$ cat src/rtl/nios2_system_nios2_oci_dct_sched.sv
// DCT scheduler: round-robin packing of ITM/DTM trace tokens into a 15-slot buffer, drained to the sink.
// Optional stall counter output enabled by defining NIOS2_OCI_DCT_STALL_COUNT_EN.
//
//   state     | meaning
//   ----------+---------------------------------------------------------
//   ACCEPT    | arbitrate and append frames into the buffer
//   FLUSH     | offer buffer to sink, return to ACCEPT after handshake
//   END_FLUSH | final drain of a non-empty buffer at end of test
//   ENDED     | end of test reached, sticky until reset
module nios2_system_nios2_oci_dct_sched (
    input  logic        clk,
    input  logic        reset,
    input  logic        itm_req,
    input  logic [7:0]  itm_data,
    input  logic [1:0]  itm_len,
    output logic        itm_ack,
    input  logic        dtm_req,
    input  logic [7:0]  dtm_data,
    input  logic [1:0]  dtm_len,
    output logic        dtm_ack,
    input  logic        flush_req,
    input  logic        test_ending,
    output logic [29:0] dct_buffer,
    output logic [3:0]  dct_count,
    output logic        dct_valid,
    input  logic        dct_ready,
    output logic        test_has_ended
`ifdef NIOS2_OCI_DCT_STALL_COUNT_EN
   ,output logic [15:0] dct_stall_count
`endif
);

    typedef enum logic [1:0] {
        ACCEPT    = 2'd0,
        FLUSH     = 2'd1,
        END_FLUSH = 2'd2,
        ENDED     = 2'd3
    } state_t;

    state_t      state;
    logic        rr_ptr;
    logic        end_pending;

    logic        cand_is_itm;
    logic        cand_req;
    logic [1:0]  cand_len;
    logic [7:0]  cand_data;
    logic [7:0]  tok_mask;
    logic [4:0]  sum_count;
    logic        fits;
    logic        grant;
    logic [3:0]  next_count;
    logic [29:0] append_word;
    logic        need_flush;

    always_comb begin
        cand_is_itm = rr_ptr ? (itm_req & ~dtm_req) : itm_req;
        cand_req    = itm_req | dtm_req;
        cand_len    = cand_is_itm ? itm_len  : dtm_len;
        cand_data   = cand_is_itm ? itm_data : dtm_data;
        case (cand_len)
            2'd0:    tok_mask = 8'h03;
            2'd1:    tok_mask = 8'h0F;
            2'd2:    tok_mask = 8'h3F;
            default: tok_mask = 8'hFF;
        endcase
        sum_count   = {1'b0, dct_count} + {3'b000, cand_len} + 5'd1;
        fits        = (sum_count <= 5'd15);
        // No bypass: a blocked candidate stalls the other source too.
        grant       = (state == ACCEPT) && cand_req && fits && !test_ending && !reset;
        itm_ack     = grant & cand_is_itm;
        dtm_ack     = grant & ~cand_is_itm;
        next_count  = grant ? sum_count[3:0] : dct_count;
        append_word = {22'b0, cand_data & tok_mask} << {dct_count, 1'b0};
        need_flush  = (next_count == 4'd15)
                    || (cand_req && !fits && (dct_count != 4'd0))
                    || (flush_req && (next_count != 4'd0));
    end

    always_ff @(posedge clk) begin
        if (reset) begin
            state          <= ACCEPT;
            dct_buffer     <= '0;
            dct_count      <= '0;
            rr_ptr         <= 1'b0;
            end_pending    <= 1'b0;
            dct_valid      <= 1'b0;
            test_has_ended <= 1'b0;
        end else begin
            case (state)
                ACCEPT: begin
                    if (grant) begin
                        dct_buffer <= dct_buffer | append_word;
                        dct_count  <= next_count;
                        rr_ptr     <= cand_is_itm;
                    end
                    if (test_ending) begin
                        if (dct_count != 4'd0) begin
                            state     <= END_FLUSH;
                            dct_valid <= 1'b1;
                        end else begin
                            state          <= ENDED;
                            test_has_ended <= 1'b1;
                        end
                    end else if (need_flush) begin
                        state     <= FLUSH;
                        dct_valid <= 1'b1;
                    end
                end
                FLUSH: begin
                    if (dct_ready) begin
                        dct_buffer  <= '0;
                        dct_count   <= '0;
                        dct_valid   <= 1'b0;
                        end_pending <= 1'b0;
                        if (end_pending || test_ending) begin
                            state          <= ENDED;
                            test_has_ended <= 1'b1;
                        end else begin
                            state <= ACCEPT;
                        end
                    end else if (test_ending) begin
                        end_pending <= 1'b1;
                    end
                end
                END_FLUSH: begin
                    if (dct_ready) begin
                        dct_buffer     <= '0;
                        dct_count      <= '0;
                        dct_valid      <= 1'b0;
                        state          <= ENDED;
                        test_has_ended <= 1'b1;
                    end
                end
                default: begin
                    test_has_ended <= 1'b1;
                end
            endcase
        end
    end

`ifdef NIOS2_OCI_DCT_STALL_COUNT_EN
    always_ff @(posedge clk) begin
        if (reset) begin
            dct_stall_count <= '0;
        end else if ((itm_req || dtm_req) && !grant && (dct_stall_count != 16'hFFFF)) begin
            dct_stall_count <= dct_stall_count + 16'd1;
        end
    end
`endif

endmodule

$ cat config.mk
export PLATFORM = asap7
export DESIGN_NAME = nios2_system_nios2_oci_dct_sched
export DESIGN_NICKNAME = d
export VERILOG_FILES = /design/src/rtl/nios2_system_nios2_oci_dct_sched.sv
export SDC_FILE = /design/constraint.sdc
export NUM_CORES = 1
export LEC_CHECK = 0
export ABC_AREA = 1
export BUFFER_PORTS_ARGS = -buffer_cell BUFx2_ASAP7_75t_R
export CAP_MARGIN = 25
export CORE_UTILIZATION = 49
export CORNER = TC
export DETAILED_ROUTE_END_ITERATION = 12
export PLACE_DENSITY_LB_ADDON = 0.12
export SETUP_SLACK_MARGIN = 40.0
export SLEW_MARGIN = 20
export SYNTH_ARGS = -nofsm -noshare
export SYNTH_HDL_FRONTEND = slang
export SYNTH_SLANG_ARGS = --single-unit
$ cat constraint.sdc
# times in ps, capacitances in fF
create_clock -name clk -period 705 [get_ports clk]
set_input_delay 105.75 -clock clk [delete_from_list [all_inputs] [get_ports clk]]
set_output_delay 105.75 -clock clk [all_outputs]
set_load 0.5 [all_outputs]
# Yosys cells after proc, flatten, opt, wreduce, memory -nomap -nowiden
# Index checks and enable logic that the tools add are counted.
totals:
  regBits: 40
  latchBits: 0
  ramBits: 0
  rom_bits: 0
  in_bits: 27
  output_inout_bits: 38
  elab_cells: 91
  memories: 0
op_classes:
  n_addsub: 2
  multipliers: 0
  n_div: 0
  order_cmp: 1
  eq_ne: 14
  shift: 1
  muxes: 31
  n_bitwise: 8
  n_reduce_logical: 27
op_table:
  columns: ["op", "count"]
  rows:
  - ["two-way mux 30 bit", 2]
  - ["one-hot mux 30 bit (2 select lines)", 1]
  - ["OR 30 bit", 1]
  - ["<< shifter 8 x 5 -> 30 bit", 1]
  - ["one-hot mux 8 bit (3 select lines)", 1]
  - ["two-way mux 1 bit", 13]
  - ["two-way mux 2 bit", 6]
  - ["two-way mux 4 bit", 3]
  - ["inequality test 2 bit, second input constant", 6]
  - ["AND 8 bit", 1]
  - ["two-way mux 8 bit", 1]
  - ["one-hot mux 4 bit (2 select lines)", 1]
  - ["AND reduction 4 bit", 2]
  - ["nonzero test 4 bit", 2]
  - ["logical AND 1 bit", 7]
  - ["one-hot mux 2 bit (3 select lines)", 1]
  - ["adder 4 x 2 -> 5 bit", 1]
  - ["adder 5 x 1 -> 5 bit, second input constant", 1]
  - ["less-or-equal comparator 5 x 4 -> 1 bit, second input constant", 1]
  - ["AND reduction 5 bit", 1]
  - ["equality test 2 x 1 -> 1 bit, second input constant", 2]
  - ["equality test 2 bit, second input constant", 2]
  - ["equality test 4 bit, second input constant", 1]
  - ["zero test 2 bit", 2]
  - ["15 further kinds", 24]

# Longest topological paths before layout
# Gate-level depths: netlist of the first run.
logic_depth:
  depth_word: 17
  depth_mapped: 15
  mapped_depth_nobuf: 15

# Worst setup path before layout of the first run
# Ideal clock, no wire load.
synth_timing:
  path_kind: "input to register"
  startpoint: "input port itm_req"
  endpoint: "register dct_buffer[12]"
  setup_ps: 21.5
  arrival_ps: 433.2
  required_ps: 683.5
  path_slack_ps: 250.4
  cell_stages: 14
  path_buffers: 1
  path_cell_list: "INVx1 -> AOI21x1 -> NAND2x1 -> NAND2x1 -> NOR2x1 -> FAx1 -> NAND3x1 -> INVx1 -> NOR2x2 -> NOR2x2 -> NOR2x1 -> BUFx6f -> OAI21x1 -> AOI21x1"
synth_via:
  elab_chain_cells: 11
  word_cells_on_any_way: 23
  classes_between: "add/sub (2); order compare (1); eq/ne (3); shift (1); mux (6); bitwise (4); reduce/logical (6)"
synth_lines:
  columns: ["element", "line", "rtl"]
  rows:
  - ["start: declaration", "13", "input logic itm_req,"]
  - ["AND 1 bit", "57", "cand_is_itm = rr_ptr ? (itm_req & ~dtm_req) : itm_req;"]
  - ["two-way mux 1 bit", "57", null]
  - ["two-way mux 2 bit", "59", "cand_len = cand_is_itm ? itm_len : dtm_len;"]
  - ["adder 4 x 2 -> 5 bit", "67", "sum_count = {1'b0, dct_count} + {3'b000, cand_len} + 5'd1;"]
  - ["adder 5 x 1 -> 5 bit", "67", null]
  - ["less-or-equal comparator 5 x 4 -> 1 bit", "68", "fits = (sum_count <= 5'd15);"]
  - ["logical AND 1 bit (3 in a row)", "70", "grant = (state == ACCEPT) && cand_req && fits && !test_ending && !reset;"]
  - ["inequality test 2 bit (no source line)", null, null]
  - ["AND reduction 3 bit (no source line)", null, null]
  - ["end signal: assignment", "93", "dct_buffer <= dct_buffer | append_word;"]
  - ["end: declaration", "23", "output logic [29:0] dct_buffer,"]
# Parallel ways exist; a longest one is shown, timed or not. The select of a mux whose other input is x is not followed.
# A chain may end at the register's enable or synchronous reset.

# Final worst setup path of the first run
layout_timing:
  startpoint: "input port dtm_req"
  endpoint: "output port dtm_ack"
layout_via:
  elab_chain_cells: 11
  word_cells_on_any_way: 14
  classes_between: "add/sub (2); order compare (1); mux (2); bitwise (5); reduce/logical (4)"
layout_lines:
  columns: ["element", "line", "rtl"]
  rows:
  - ["start: declaration", "17", "input logic dtm_req,"]
  - ["NOT 1 bit", "57", null]
  - ["AND 1 bit", "57", null]
  - ["two-way mux 1 bit", "57", null]
  - ["two-way mux 2 bit", "59", null]
  - ["adder 4 x 2 -> 5 bit", "67", null]
  - ["adder 5 x 1 -> 5 bit", "67", null]
  - ["less-or-equal comparator 5 x 4 -> 1 bit", "68", null]
  - ["logical AND 1 bit (3 in a row)", "70", null]
  - ["AND 1 bit (*)", "72", "dtm_ack = grant & ~cand_is_itm;"]
  - ["end: declaration", "20", "output logic dtm_ack,"]
# Mark *: on every way between the ends. The rest lies on a longest branch, timed or not.

==> results of run 1 <==
==> logic make-up (layout without fill, tap and decap cells) <==
kind of cell / count (synthesis) / after routing / synth area share (%)
fa+ha+maj: 1 / 1 / 0.518
compound gates: 107 / 107 / 30.9
buf+inv: 75 / 136 / 10.4
simple gates: 110 / 110 / 28.6
flops: 40 / 40 / 29.6
==> worst reg2reg max path, stage by stage (launching register included) <==
cell,delay [ps]
DFFHQNx1_ASAP7_75t_R,64
OAI21x1_ASAP7_75t_R,76
NAND2x1_ASAP7_75t_R,28
OAI21x1_ASAP7_75t_R,34
FAx1_ASAP7_75t_R,48
NAND3x1_ASAP7_75t_R,46
INVx1_ASAP7_75t_R,23
NOR2x2_ASAP7_75t_R,26
NOR2x2_ASAP7_75t_R,29
NOR2x1_ASAP7_75t_R,48
BUFx3_ASAP7_75t_R,43
NAND3x1_ASAP7_75t_R,15
AOI21x1_ASAP7_75t_R,15
==> per-stage QoR <==
stage	utilization, %	cells
6_report	59.7	458
5_1_grt	59.7	458
4_1_cts	59.7	458
3_5_place_dp	58.3	450
3_3_place_gp	58.3	450
2_1_floorplan	-	333
==> state kept, by name, summed over array words and instances, names as in the netlist <==
signal	cells
dct_valid	1
end_pending	1
rr_ptr	1
dct_buffer	30
state	2
test_has_ended	1
dct_count	4
==> final timing paths <==
path / depth (start not counted) / start / endpoint / slack [ps]
worst max-delay path: 11 / dtm_req / dtm_ack / 160
worst min-delay path: 1 / dct_buffer[24] / dct_buffer[24] / 52
worst max register to register: 12 / rr_ptr / dct_buffer[10] / 194
worst min register to register: 1 / dct_buffer[24] / dct_buffer[24] / 52
==> metal layers <==
metal | up-vias | wire (um)
M1 | 1193 | -
M2 | 1519 | 304
M3 | 133 | 325
M4 | 32 | 65
M5 | 0 | 32
M6 | 0 | 0
M7 | - | 0
==> power by group through the flow <==
stage                     clock network [mW]  registers, mW  logic (mW)
after floorplan                            0         0.0851      0.0744
after global placement                     0         0.0876      0.0842
after detailed placement                   0         0.0876      0.0846
after CTS                             0.0519         0.0844      0.0847
after global routing                  0.0538         0.0850      0.0895
final                                 0.0513         0.0844      0.0843
==> cell usage in the layout (no fill, tap or decap), drive strengths merged, types with 4 or more instances in the layout <==
master  count
OAI21      39
AOI21      47
NAND2      35
AO21       10
DFFHQN     40
NOR2       25
INV        62
OA211       4
BUF        74
AND4        4
NAND3      12
AND3       10
NOR3        4
OR3         5
AND2       15
OA21        6
==> final cells by class <==
cell class	count	area share, %
multi-input cells	218	51.5
flip-flops and latches	40	25.4
repair buffers	67	10.7
inverters	61	5.97
well taps	64	4.06
clock buffers	7	2.19
clock inverters	1	0.159
==> Flow_metrics.wiki, run 1 <==
{| class="wikitable"
! Metric !! Value
|-
| Slowest library cell on the worst path || OAI21x1_ASAP7_75t_R
|-
| Number of nets at the end of the flow || 421
|-
| Crit Path Class || in -> out
|-
| M2 Resource Use GR || a little under a fifth
|-
| Number of top-level pins || 65
|-
| Share of Yosys cell area claimed by the top area cell type || 29.6%
|-
| TritonCTS sink count || 40
|-
| Final slew viol count || 0
|-
| Post-CTS Repair Setup Buffers || 0
|-
| Number of instances resized during post-cts repair || 0
|-
| Final WS setup || 160 ps
|-
| Routed Wire Length || 727 um
|-
| Setup repair after global routing missed its margin || false
|-
| Post-synthesis to final-layout area growth || 16.5%
|-
| Pwr per Cell Area || about 4800 nW/um2
|-
| Final count of negative-setup-slack endpoints || 0
|-
| Period Utilization, post-route || 77.3%
|-
| Busiest layer in global routing || M2
|-
| Cells along the critical path || BUFx2 > INVx3 > OAI21x1 > NAND2x1 > NAND2x1 > NOR2x1 > FAx1 > NAND3x1 > NAND3x1 > NOR2x1 > BUFx2
|-
| Type of the worst min-delay path || reg -> reg
|-
| Number of instances in the synthesized netlist || 333
|-
| Crit. End Element || primary output
|-
| Residual antenna-violating net count after detailed routing || 0
|-
| Count of routing violations after the opening detailed-route iteration || 32
|-
| Clk pin slew, worst setup/hold paths || between 30 and 40 ps
|-
| Switching portion of total power || 38.1%
|-
| GPL Wtd Cong || between 0.5 and 0.6
|-
| Most common cell in the netlist || INVx1_ASAP7_75t_R
|-
| Power share of the sequential group || about two fifths
|-
| Combined area of the multi-input logic cells || ~24 um2
|-
| Arrival @ worst endpoint || 440 ps
|-
| Commonest cells in the netlist || 58 x INVx1_ASAP7_75t_R, 47 x AOI21x1_ASAP7_75t_R, 40 x DFFHQNx1_ASAP7_75t_R, 39 x OAI21x1_ASAP7_75t_R, 35 x NAND2x1_ASAP7_75t_R
|-
| Initial Utilization || 51.2%
|-
| Transition time at the pin with the least slew margin || 222 ps
|-
| Via count || 2877
|-
| Number of filler instances in the final layout || 473
|-
| Site Rows || 32
|-
| Combined flip-flop and latch cell area || between 10 and 15 um2
|-
| Insertion delay of the later-clocked pin in the worst-skew pair || 55 ps
|-
| Final Hold Fails || 0
|-
| Global-route usage over all layers || roughly 7.8%
|-
| # H-tree levels || 2
|-
| Inserted Diodes || 0
|-
| Sequential share of the synthesized area || 29.6%
|-
| Clock period minus worst slack || 545 ps
|-
| Hold buffer count at cts || 0
|-
| Netlist Area Pre-Place || slightly below 40 um2
|-
| Worst slack, placed || about 130 ps
|-
| Seq cells post-synth || 40
|-
| Number of violations of the max-capacitance limit || 0
|-
| Internal Dissipation || 136 uW
|-
| Top FF cell, synth || DFFHQNx1_ASAP7_75t_R
|-
| Total global routing overflow || 0
|-
| Post-synth cell types || 26
|-
| Peak supply drop || 1120 uV
|-
| Residual DRC count || 0
|-
| Vias in the first global route || 2726
|-
| Setup_tns || 0 ps
|-
| Proportion of layout cells with a drive suffix above 1 || 28.2%
|-
| Wire length of the first global-routing pass || 1250 um
|-
| Placed instance area || ~45 um2
|-
| Fmax || 1830 MHz
|-
| Kind of launch point of the worst setup path || input port
|-
| Combinational fraction of design power || 38.3%
|-
| Die boundary height || roughly 11 um
|-
| Clock Power Share || between 20% and 30%
|-
| Buffers plus inverters on the worst setup path || 3
|-
| Total leakage power || 39.7 nW
|-
| Total design power || 220 uW
|-
| Clock root buffer master || BUFx2_ASAP7_75t_R
|-
| Maximum net fanout on the critical path || 17
|-
| Total half-perimeter wirelength after legalization and detailed placement || 610 um
|-
| Die Area || 120 um2
|-
| Synthesized netlist net count || 361
|-
| Yosys top cell by area || DFFHQNx1_ASAP7_75t_R
|-
| Yosys synthesis warning count || 1
|-
| Run status || finished, final reports clean
|-
| Worst-case clock buffer depth || 2
|-
| Cell family with most CP delay || simple AND/OR/NAND/NOR gates
|-
| TritonCTS buffer count || 5
|-
| Post-DR vias/cell || 6.28
|-
| Hold_ws || 52.1 ps
|-
| Net switching component of the power || 83.8 uW
|-
| Clock tree from TritonCTS || built
|-
| Count of input and output buffers || between 60 and 70
|-
| Cell area after layout || 45.9 um2
|-
| Initial DRT Pass Iterations || 2
|-
| Required time of the critical path || 599 ps
|-
| Leading cell types by total area after synthesis || DFFHQNx1_ASAP7_75t_R 30%, AOI21x1_ASAP7_75t_R 14%, OAI21x1_ASAP7_75t_R 12%
|-
| Setup Skew || 5.82 ps
|-
| Average cell area after synthesis || 0.118 um2
|-
| Maximum number of pins on one net before global-route repair || 28
|-
| GR Layer Usage M4 || under 10%
|-
| Async set-reset flop share out of synthesis || 0%
|-
| Rel. slew slack || 30.8%
|-
| Detailed-route wire length per cell || 1.59 um
|-
| Die Span X || 11.0 um
|-
| Delay of the slowest cell on the worst path || between 60 and 70 ps
|-
| M3 Use GR || 14.1%
|-
| Placeable Area || around 77 um2
|}
Note: power is estimated with default switching activity, not from simulation.
==> run 2, diff against run 1 <==
- ABC_AREA: 1 -> 0
- clock period: 705 -> 510 ps (I/O delays scaled with it)
==> Flow_metrics.wiki, run 2 <==
{| class="wikitable"
! Metric !! Value
|-
| Inserted Diodes || 0 (unchanged)
|-
| Proportion of layout cells with a drive suffix above 1 || 44.2% (+16 points)
|-
| Post-synthesis to final-layout area growth || 15.0%
|-
| Fraction of the core area covered by cells at the end of the flow || 58.0% (-1.7 points)
|-
| Endpoint of the lowest-slack register-to-register path || dct_buffer[20]
|-
| Number of nets at the end of the flow || 421 (unchanged)
|-
| Initial DRT Pass Iterations || 4 (+2)
|-
| Setup Skew || 6.26 ps (+0.442 ps)
|-
| Yosys top cell by area || DFFHQNx1_ASAP7_75t_R
|-
| Sequential share of the synthesized area || 28.6% (-0.98 points)
|-
| Number of instances in the synthesized netlist || 336 (+0.90%)
|-
| Synthesized netlist net count || 364 (+0.83%)
|-
| TritonCTS sink count || 40 (unchanged)
|-
| Global-route usage over all layers || 9.37% (+1.5 points)
|-
| Clock tree from TritonCTS || built
|-
| Seq cells post-synth || 40 (unchanged)
|-
| # placed instances || 449 (-0.22%)
|-
| Share of Yosys cell area claimed by the top area cell type || 28.6% (-0.98 points)
|-
| Rel. slew slack || 65.3% (+35 points)
|-
| Total global routing overflow || 0 (unchanged)
|-
| Worst-case clock buffer depth || 2 (unchanged)
|-
| Total leakage power || 44.4 nW (+12%)
|-
| Kind of launch point of the worst setup path || flop
|-
| Placeable Area || 80.8 um2 (+5.0%)
|-
| Maximum number of pins on one net before global-route repair || 22 (-21%)
|-
| Largest reg by FF count || dct_buffer
|-
| Setup_tns || 0 ps (unchanged)
|-
| Most common cell in the netlist || INVx1_ASAP7_75t_R
|-
| Vias in the first global route || 3122 (+15%)
|-
| Total design power || 322 uW (+46%)
|-
| Worst setup startpoint || rr_ptr
|-
| Number of top-level pins || 65 (unchanged)
|-
| Clock root buffer master || BUFx2_ASAP7_75t_R
|-
| Die Span X || 11.1 um (+1.4%)
|-
| Register-to-register path setup slack || 105 ps (-89 ps)
|-
| Wire length of the first global-routing pass || 1500 um (+20%)
|-
| Worst r2r path cells || 11 (-1)
|-
| Final Hold Fails || 0 (unchanged)
|-
| Final slew viol count || 0 (unchanged)
|-
| Largest registers || dct_buffer x30, dct_count x4, state x2
|-
| Final count of negative-setup-slack endpoints || 0 (unchanged)
|-
| M4 Routed Length || 122 um (+88%)
|-
| Top FF cell, synth || DFFHQNx1_ASAP7_75t_R
|-
| Finished Layout Cells || 460 (+0.44%)
|-
| TritonCTS buffer count || 5 (unchanged)
|-
| Routed Wire Length || 957 um (+32%)
|-
| Transition time at the pin with the least slew margin || 111 ps (-111 ps)
|-
| Residual antenna-violating net count after detailed routing || 0 (unchanged)
|-
| Period Utilization, post-route || 89.7%
|-
| GPL Wtd Cong || 0.558 (+2.9%)
|-
| Detailed-route wire length per cell || 2.08 um (+31%)
|-
| Wire length on M3 || 447 um (+38%)
|-
| Leading cell types by total area after synthesis || DFFHQNx1_ASAP7_75t_R 29%, AND3x1_ASAP7_75t_R 6.4%, OA211x2_ASAP7_75t_R 6.0%
|-
| Most frequent cells in the layout || 69 x BUFx2_ASAP7_75t_R, 42 x INVx1_ASAP7_75t_R, 39 x DFFHQNx1_ASAP7_75t_R
|-
| Count of routing violations after the opening detailed-route iteration || 93 (+190%)
|-
| Setup repair after global routing missed its margin || true
|-
| Site Rows || 33 (+3.1%)
|-
| Crit Path Class || reg -> out
|-
| Async set-reset flop share out of synthesis || 0% (unchanged)
|-
| Average cell area after synthesis || 0.121 um2 (+2.5%)
|-
| Clk pin slew, worst setup/hold paths || 45 ps (+8 ps)
|-
| Die boundary height || 11.1 um (+1.4%)
|-
| Pwr per Cell Area || 6860 nW/um2 (+43%)
|-
| # H-tree levels || 2 (unchanged)
|-
| Worst r2r src || rr_ptr
|-
| Maximum net fanout on the critical path || 7 (-10)
|-
| Insertion delay of the later-clocked pin in the worst-skew pair || 57 ps (+2 ps)
|-
| Via count || 3392 (+18%)
|-
| Crit path to || itm_ack
|-
| M2 routed wirelength after detailed routing || 358 um (+18%)
|-
| Count of input and output buffers || 64 (unchanged)
|-
| Arrival @ worst endpoint || 381 ps (-59 ps)
|-
| Hold buffer count at cts || 0 (unchanged)
|-
| Flip-flop count of the largest register after layout || 30 (unchanged)
|-
| Fmax || 2190 MHz
|-
| Initial Utilization || 50.4% (-0.76 points)
|-
| Netlist Area Pre-Place || 40.8 um2 (+3.4%)
|-
| Residual DRC count || 0 (unchanged)
|-
| Die Area || 124 um2 (+2.8%)
|-
| Type of the worst min-delay path || in -> reg
|-
| Yosys synthesis warning count || 1 (unchanged)
|-
| Total half-perimeter wirelength after legalization and detailed placement || 753 um (+23%)
|-
| Commonest non-fill, non-tap cell in the layout || BUFx2_ASAP7_75t_R
|-
| Number of violations of the max-capacitance limit || 0 (unchanged)
|-
| Peak supply drop || 2060 uV (+84%)
|-
| Run status || finished, final reports clean
|-
| Post-DR vias/cell || 7.37 (+17%)
|-
| Post-synth cell types || 45 (+73%)
|-
| Crit. End Element || primary output
|-
| Clock period minus worst slack || 457 ps
|-
| Required time of the critical path || 434 ps (-166 ps)
|-
| Commonest cells in the netlist || 42 x INVx1_ASAP7_75t_R, 40 x DFFHQNx1_ASAP7_75t_R, 30 x AND3x1_ASAP7_75t_R, 25 x AO21x1_ASAP7_75t_R, 22 x AND2x2_ASAP7_75t_R
|}
[run 2: cell count changes in the layout (fill, tap and decap cells not counted), moves of 15 or more]
cell	previous run	this run
AO32x1_ASAP7_75t_R	0	16
AOI21x1_ASAP7_75t_R	47	2
NAND2x1_ASAP7_75t_R	35	6
INVx1_ASAP7_75t_R	58	42
OAI21x1_ASAP7_75t_R	39	8
AO21x1_ASAP7_75t_R	10	25
AND3x1_ASAP7_75t_R	10	30
OA211x2_ASAP7_75t_R	4	21
[run 2: how the worst min path moves through the flow]
stage	start	end	slack (ps)	cells past startpoint
finish	reset	test_has_ended	40	2
global route	reset	test_has_ended	38	2
CTS	reset	test_has_ended	39	2
detailed placement	dct_buffer[15]	dct_buffer[15]	53	1
global placement	dct_buffer[14]	dct_buffer[14]	52	1
floorplan	dct_buffer[14]	dct_buffer[14]	51	1
[run 2: final cells by class]
cell class                      count  area [um2]
Clock buffer                        6       0.802
Clock inverter                      2       0.190
Fill cell                         485        34.0
Inverter                           45        2.16
Multi-Input combinational cell    228        24.6
Sequential cell                    40        11.7
Tap cell                           66        1.92
Timing Repair Buffer               73        5.51
[run 2: logic make-up (layout without fill, tap and decap cells)]
group,Yosys count,count (layout),share of synthesized area [%]
compound gates,120,120,35.0
simple gates,105,105,24.1
buf+inv,68,126,11.1
flops,40,40,28.6
fa+ha+maj,2,2,0.823
xor+xnor,1,1,0.393
[run 2: where the power goes]
group	switching [mW]	total, mW	leakage [nW]	internal (mW)
clock network	0.0356	0.0673	1.29	0.0317
registers	0.00912	0.118	8.87	0.109
logic	0.0764	0.136	34.3	0.0600
[run 2: routing by layer]
layer  up-vias  GRT usage, %  part of all wire (%)
M7           -             0                     0
M6           0             0                     0
M5           0          2.04                   3.0
M4          31          3.04                    13
M3         255          18.4                    47
M2        1758          22.0                    37
M1        1348             -                     -
[run 2: per-stage QoR]
stage	setup slack, ps	instance area [um2]	hold WS [ps]
floorplan	104	40.8	50.7
global placement	69.4	45.5	52.2
detailed placement	62.4	45.5	53.2
CTS	44.6	46.9	39.0
global route	35.2	46.9	37.7
finish	52.7	46.9	39.6
[run 2: timing repair]
item                       CTS  global route
setup endpoints to repair    2             2
hold endpoints to repair     0             0
pin swaps                    0             1
resized for setup            1             1
setup buffers                3             0
gates cloned                 0             0
[run 2: critical path: stages, from the launching register on]
cell	delay, ps
DFFHQNx2_ASAP7_75t_R	72
BUFx6f_ASAP7_75t_R	23
OA211x2_ASAP7_75t_R	28
AO21x1_ASAP7_75t_R	21
NOR2x1_ASAP7_75t_R	16
FAx1_ASAP7_75t_R	44
INVx1_ASAP7_75t_R	26
OR3x2_ASAP7_75t_R	47
AND3x1_ASAP7_75t_R	25
BUFx2_ASAP7_75t_R	20
==> run 3, diff against run 2 <==
- ABC_AREA: 0 -> 1
==> Flow_metrics.wiki, run 3 (synthesis gave the netlist of run 1 again) <==
{| class="wikitable"
! Metric !! Value
|-
| Via count || 2821 (-17%)
|-
| Rel. slew slack || 47.3% (-18 points)
|-
| Clock period minus worst slack || 449 ps (-8.59 ps)
|-
| Fmax || 2230 MHz (+1.9%)
|-
| Maximum net fanout on the critical path || 6 (-1)
|-
| Largest reg by FF count || dct_buffer
|-
| Delay of the slowest cell on the worst path || 63 ps (-8 ps)
|-
| Wire length of the first global-routing pass || 1210 um (-19%)
|-
| Pwr per Cell Area || 6370 nW/um2 (-7.1%)
|-
| Final Hold Fails || 0 (unchanged)
|-
| Hold_ws || 36.0 ps (-3.61 ps)
|-
| Number of top-level pins || 65 (unchanged)
|-
| Maximum number of pins on one net before global-route repair || 28 (+27%)
|-
| Clock root buffer master || BUFx2_ASAP7_75t_R
|-
| # H-tree levels || 2 (unchanged)
|-
| Count of input and output buffers || 64 (unchanged)
|-
| Type of the worst min-delay path || in -> reg
|-
| Peak supply drop || 1950 uV (-5.4%)
|-
| Hold buffer count at cts || 0 (unchanged)
|-
| Buffers plus inverters on the worst setup path || 1 (-2)
|-
| Run status || finished, final reports clean
|-
| Setup Skew || 5.30 ps (-0.955 ps)
|-
| Placeable Area || 77.0 um2 (-4.8%)
|-
| Die boundary height || 11.0 um (-1.4%)
|-
| Total half-perimeter wirelength after legalization and detailed placement || 609 um (-19%)
|-
| Transition time at the pin with the least slew margin || 169 ps (+57.8 ps)
|-
| Post-DR vias/cell || 6.09 (-17%)
|-
| Crit. End Element || primary output
|-
| Number of violations of the max-capacitance limit || 0 (unchanged)
|-
| Detailed-route wire length per cell || 1.54 um (-26%)
|-
| Die Span X || 11.0 um (-1.4%)
|-
| Required time of the critical path || 434 ps (about the same)
|-
| Post-CTS Repair Setup Buffers || 0 (-3)
|-
| Number of nets at the end of the flow || 426 (+1.2%)
|-
| Clk pin slew, worst setup/hold paths || 40 ps (-6 ps)
|-
| Flip-flop count of the largest register after layout || 30 (unchanged)
|-
| Commonest non-fill, non-tap cell in the layout || BUFx2_ASAP7_75t_R
|-
| Final count of negative-setup-slack endpoints || 0 (unchanged)
|-
| Cells along the critical path || OAI21x1 > NAND2x1 > NAND2x1 > NOR2x1 > FAx1 > NAND3x1 > NAND3x1 > NOR2x1 > BUFx2
|-
| Crit Path Class || reg -> out
|-
| TritonCTS buffer count || 5 (unchanged)
|-
| Fraction of the core area covered by cells at the end of the flow || 60.0% (+2.0 points)
|-
| Routed Wire Length || 711 um (-26%)
|-
| Arrival @ worst endpoint || 372 ps (-9 ps)
|-
| Die Area || 120 um2 (-2.7%)
|-
| Insertion delay of the later-clocked pin in the worst-skew pair || 55 ps (-3 ps)
|-
| Slowest library cell on the worst path || DFFHQNx1_ASAP7_75t_R
|-
| Cell family with most CP delay || simple AND/OR/NAND/NOR gates
|-
| Residual DRC count || 0 (unchanged)
|-
| Count of routing violations after the opening detailed-route iteration || 59 (-37%)
|-
| Residual antenna-violating net count after detailed routing || 0 (unchanged)
|-
| Total design power || 294 uW (-8.5%)
|-
| TritonCTS sink count || 40 (unchanged)
|-
| Post-synthesis to final-layout area growth || 17.1%
|-
| Site Rows || 32 (-3.0%)
|-
| Kind of launch point of the worst setup path || flop
|-
| Final slew viol count || 0 (unchanged)
|-
| Number of instances resized during post-cts repair || 0 (-1)
|-
| Proportion of layout cells with a drive suffix above 1 || 29.1% (-15 points)
|-
| Vias in the first global route || 2656 (-15%)
|-
| Global-route usage over all layers || 7.55% (-1.8 points)
|-
| Initial Utilization || 51.2% (+0.76 points)
|-
| Number of filler instances in the final layout || 469 (-3.3%)
|-
| Setup_tns || 0 ps (unchanged)
|-
| Largest registers || dct_buffer x30, dct_count x4, state x2
|-
| Initial DRT Pass Iterations || 3 (-1)
|-
| Clock tree from TritonCTS || built
|-
| Worst-case clock buffer depth || 2 (unchanged)
|-
| Total global routing overflow || 0 (unchanged)
|-
| Total leakage power || 40.1 nW (-9.8%)
|-
| Inserted Diodes || 0 (unchanged)
|-
| Period Utilization, post-route || 88.0% (-1.7 points)
|-
| Setup repair after global routing missed its margin || false
|-
| Most frequent cells in the layout || 69 x BUFx2_ASAP7_75t_R, 58 x INVx1_ASAP7_75t_R, 47 x AOI21x1_ASAP7_75t_R
|-
| GPL Wtd Cong || 0.531 (-4.8%)
|}
[run 3: changes by cell type in the layout (fill, tap and decap cells not counted), moves of 7 or more]
cell                 previous run  this run
AND2x2_ASAP7_75t_R             22        13
AND3x1_ASAP7_75t_R             30        10
AND4x1_ASAP7_75t_R              9         0
AO21x1_ASAP7_75t_R             25        10
AO32x1_ASAP7_75t_R             16         0
AOI21x1_ASAP7_75t_R             2        47
INVx1_ASAP7_75t_R              42        58
NAND2x1_ASAP7_75t_R             6        35
NAND3x1_ASAP7_75t_R             0        12
NOR2x1_ASAP7_75t_R              8        21
OA211x2_ASAP7_75t_R            21         4
OA21x2_ASAP7_75t_R             19         6
OAI21x1_ASAP7_75t_R             8        39
OR4x1_ASAP7_75t_R               7         0
[run 3: final timing paths]
| check | startpoint | end | slack, ps | depth (start not counted) |
|---|---|---|---|---|
| worst min-delay path | dct_ready | end_pending | 36 | 2 |
| worst max-delay path | rr_ptr | dtm_ack | 61 | 9 |
| worst max register to register | rr_ptr | dct_buffer[8] | 76 | 13 |
| worst min register to register | dct_buffer[21] | dct_buffer[21] | 52 | 1 |
[run 3: layout make-up]
| cell class | count | area, um2 | area share [%] |
|---|---|---|---|
| clock buffers | 7 | 0.773 | 1.67 |
| clock inverters | 1 | 0.102 | 0.221 |
| inverters | 61 | 2.74 | 5.94 |
| multi-input cells | 218 | 23.6 | 51.2 |
| flip-flops and latches | 40 | 11.7 | 25.3 |
| well taps | 64 | 1.87 | 4.04 |
| repair buffers | 72 | 5.37 | 11.6 |
[run 3: worst reg2reg max path, stage delays in order, from the launching register on]
cell	delay, ps
DFFHQNx1_ASAP7_75t_R	64
OAI21x1_ASAP7_75t_R	28
NAND2x1_ASAP7_75t_R	21
NAND2x1_ASAP7_75t_R	23
NOR2x1_ASAP7_75t_R	23
FAx1_ASAP7_75t_R	30
NAND3x1_ASAP7_75t_R	37
INVx1_ASAP7_75t_R	21
NOR2x2_ASAP7_75t_R	25
NOR2x2_ASAP7_75t_R	29
NOR2x1_ASAP7_75t_R	43
BUFx3_ASAP7_75t_R	43
OAI21x1_ASAP7_75t_R	16
AOI21x1_ASAP7_75t_R	13
[run 3: where the power goes]
group | internal [mW] | total (mW) | switching (mW)
Combinational | 0.0432 | 0.120 | 0.0772
Clock | 0.0277 | 0.0599 | 0.0323
Sequential | 0.108 | 0.114 | 0.00628
Total | 0.178 | 0.294 | 0.116
[run 3: routing by layer]
| layer | vias up | routed length, um | GRT usage [%] |
|---|---|---|---|
| M7 | - | 0 | 0 |
| M6 | 0 | 0 | 0 |
| M5 | 0 | 29 | 2.67 |
| M4 | 31 | 66 | 3.01 |
| M3 | 135 | 316 | 13.5 |
| M2 | 1452 | 299 | 17.9 |
| M1 | 1203 | - | - |
[run 3: metrics by stage]
stage                     cells  area, um2  setup WS (ps)
after floorplan             333       39.4           84.6
after global placement      455       45.3           42.3
after detailed placement    455       45.3           34.5
after CTS                   463       46.2           59.2
after global routing        463       46.2           42.5
final                       463       46.2           61.3
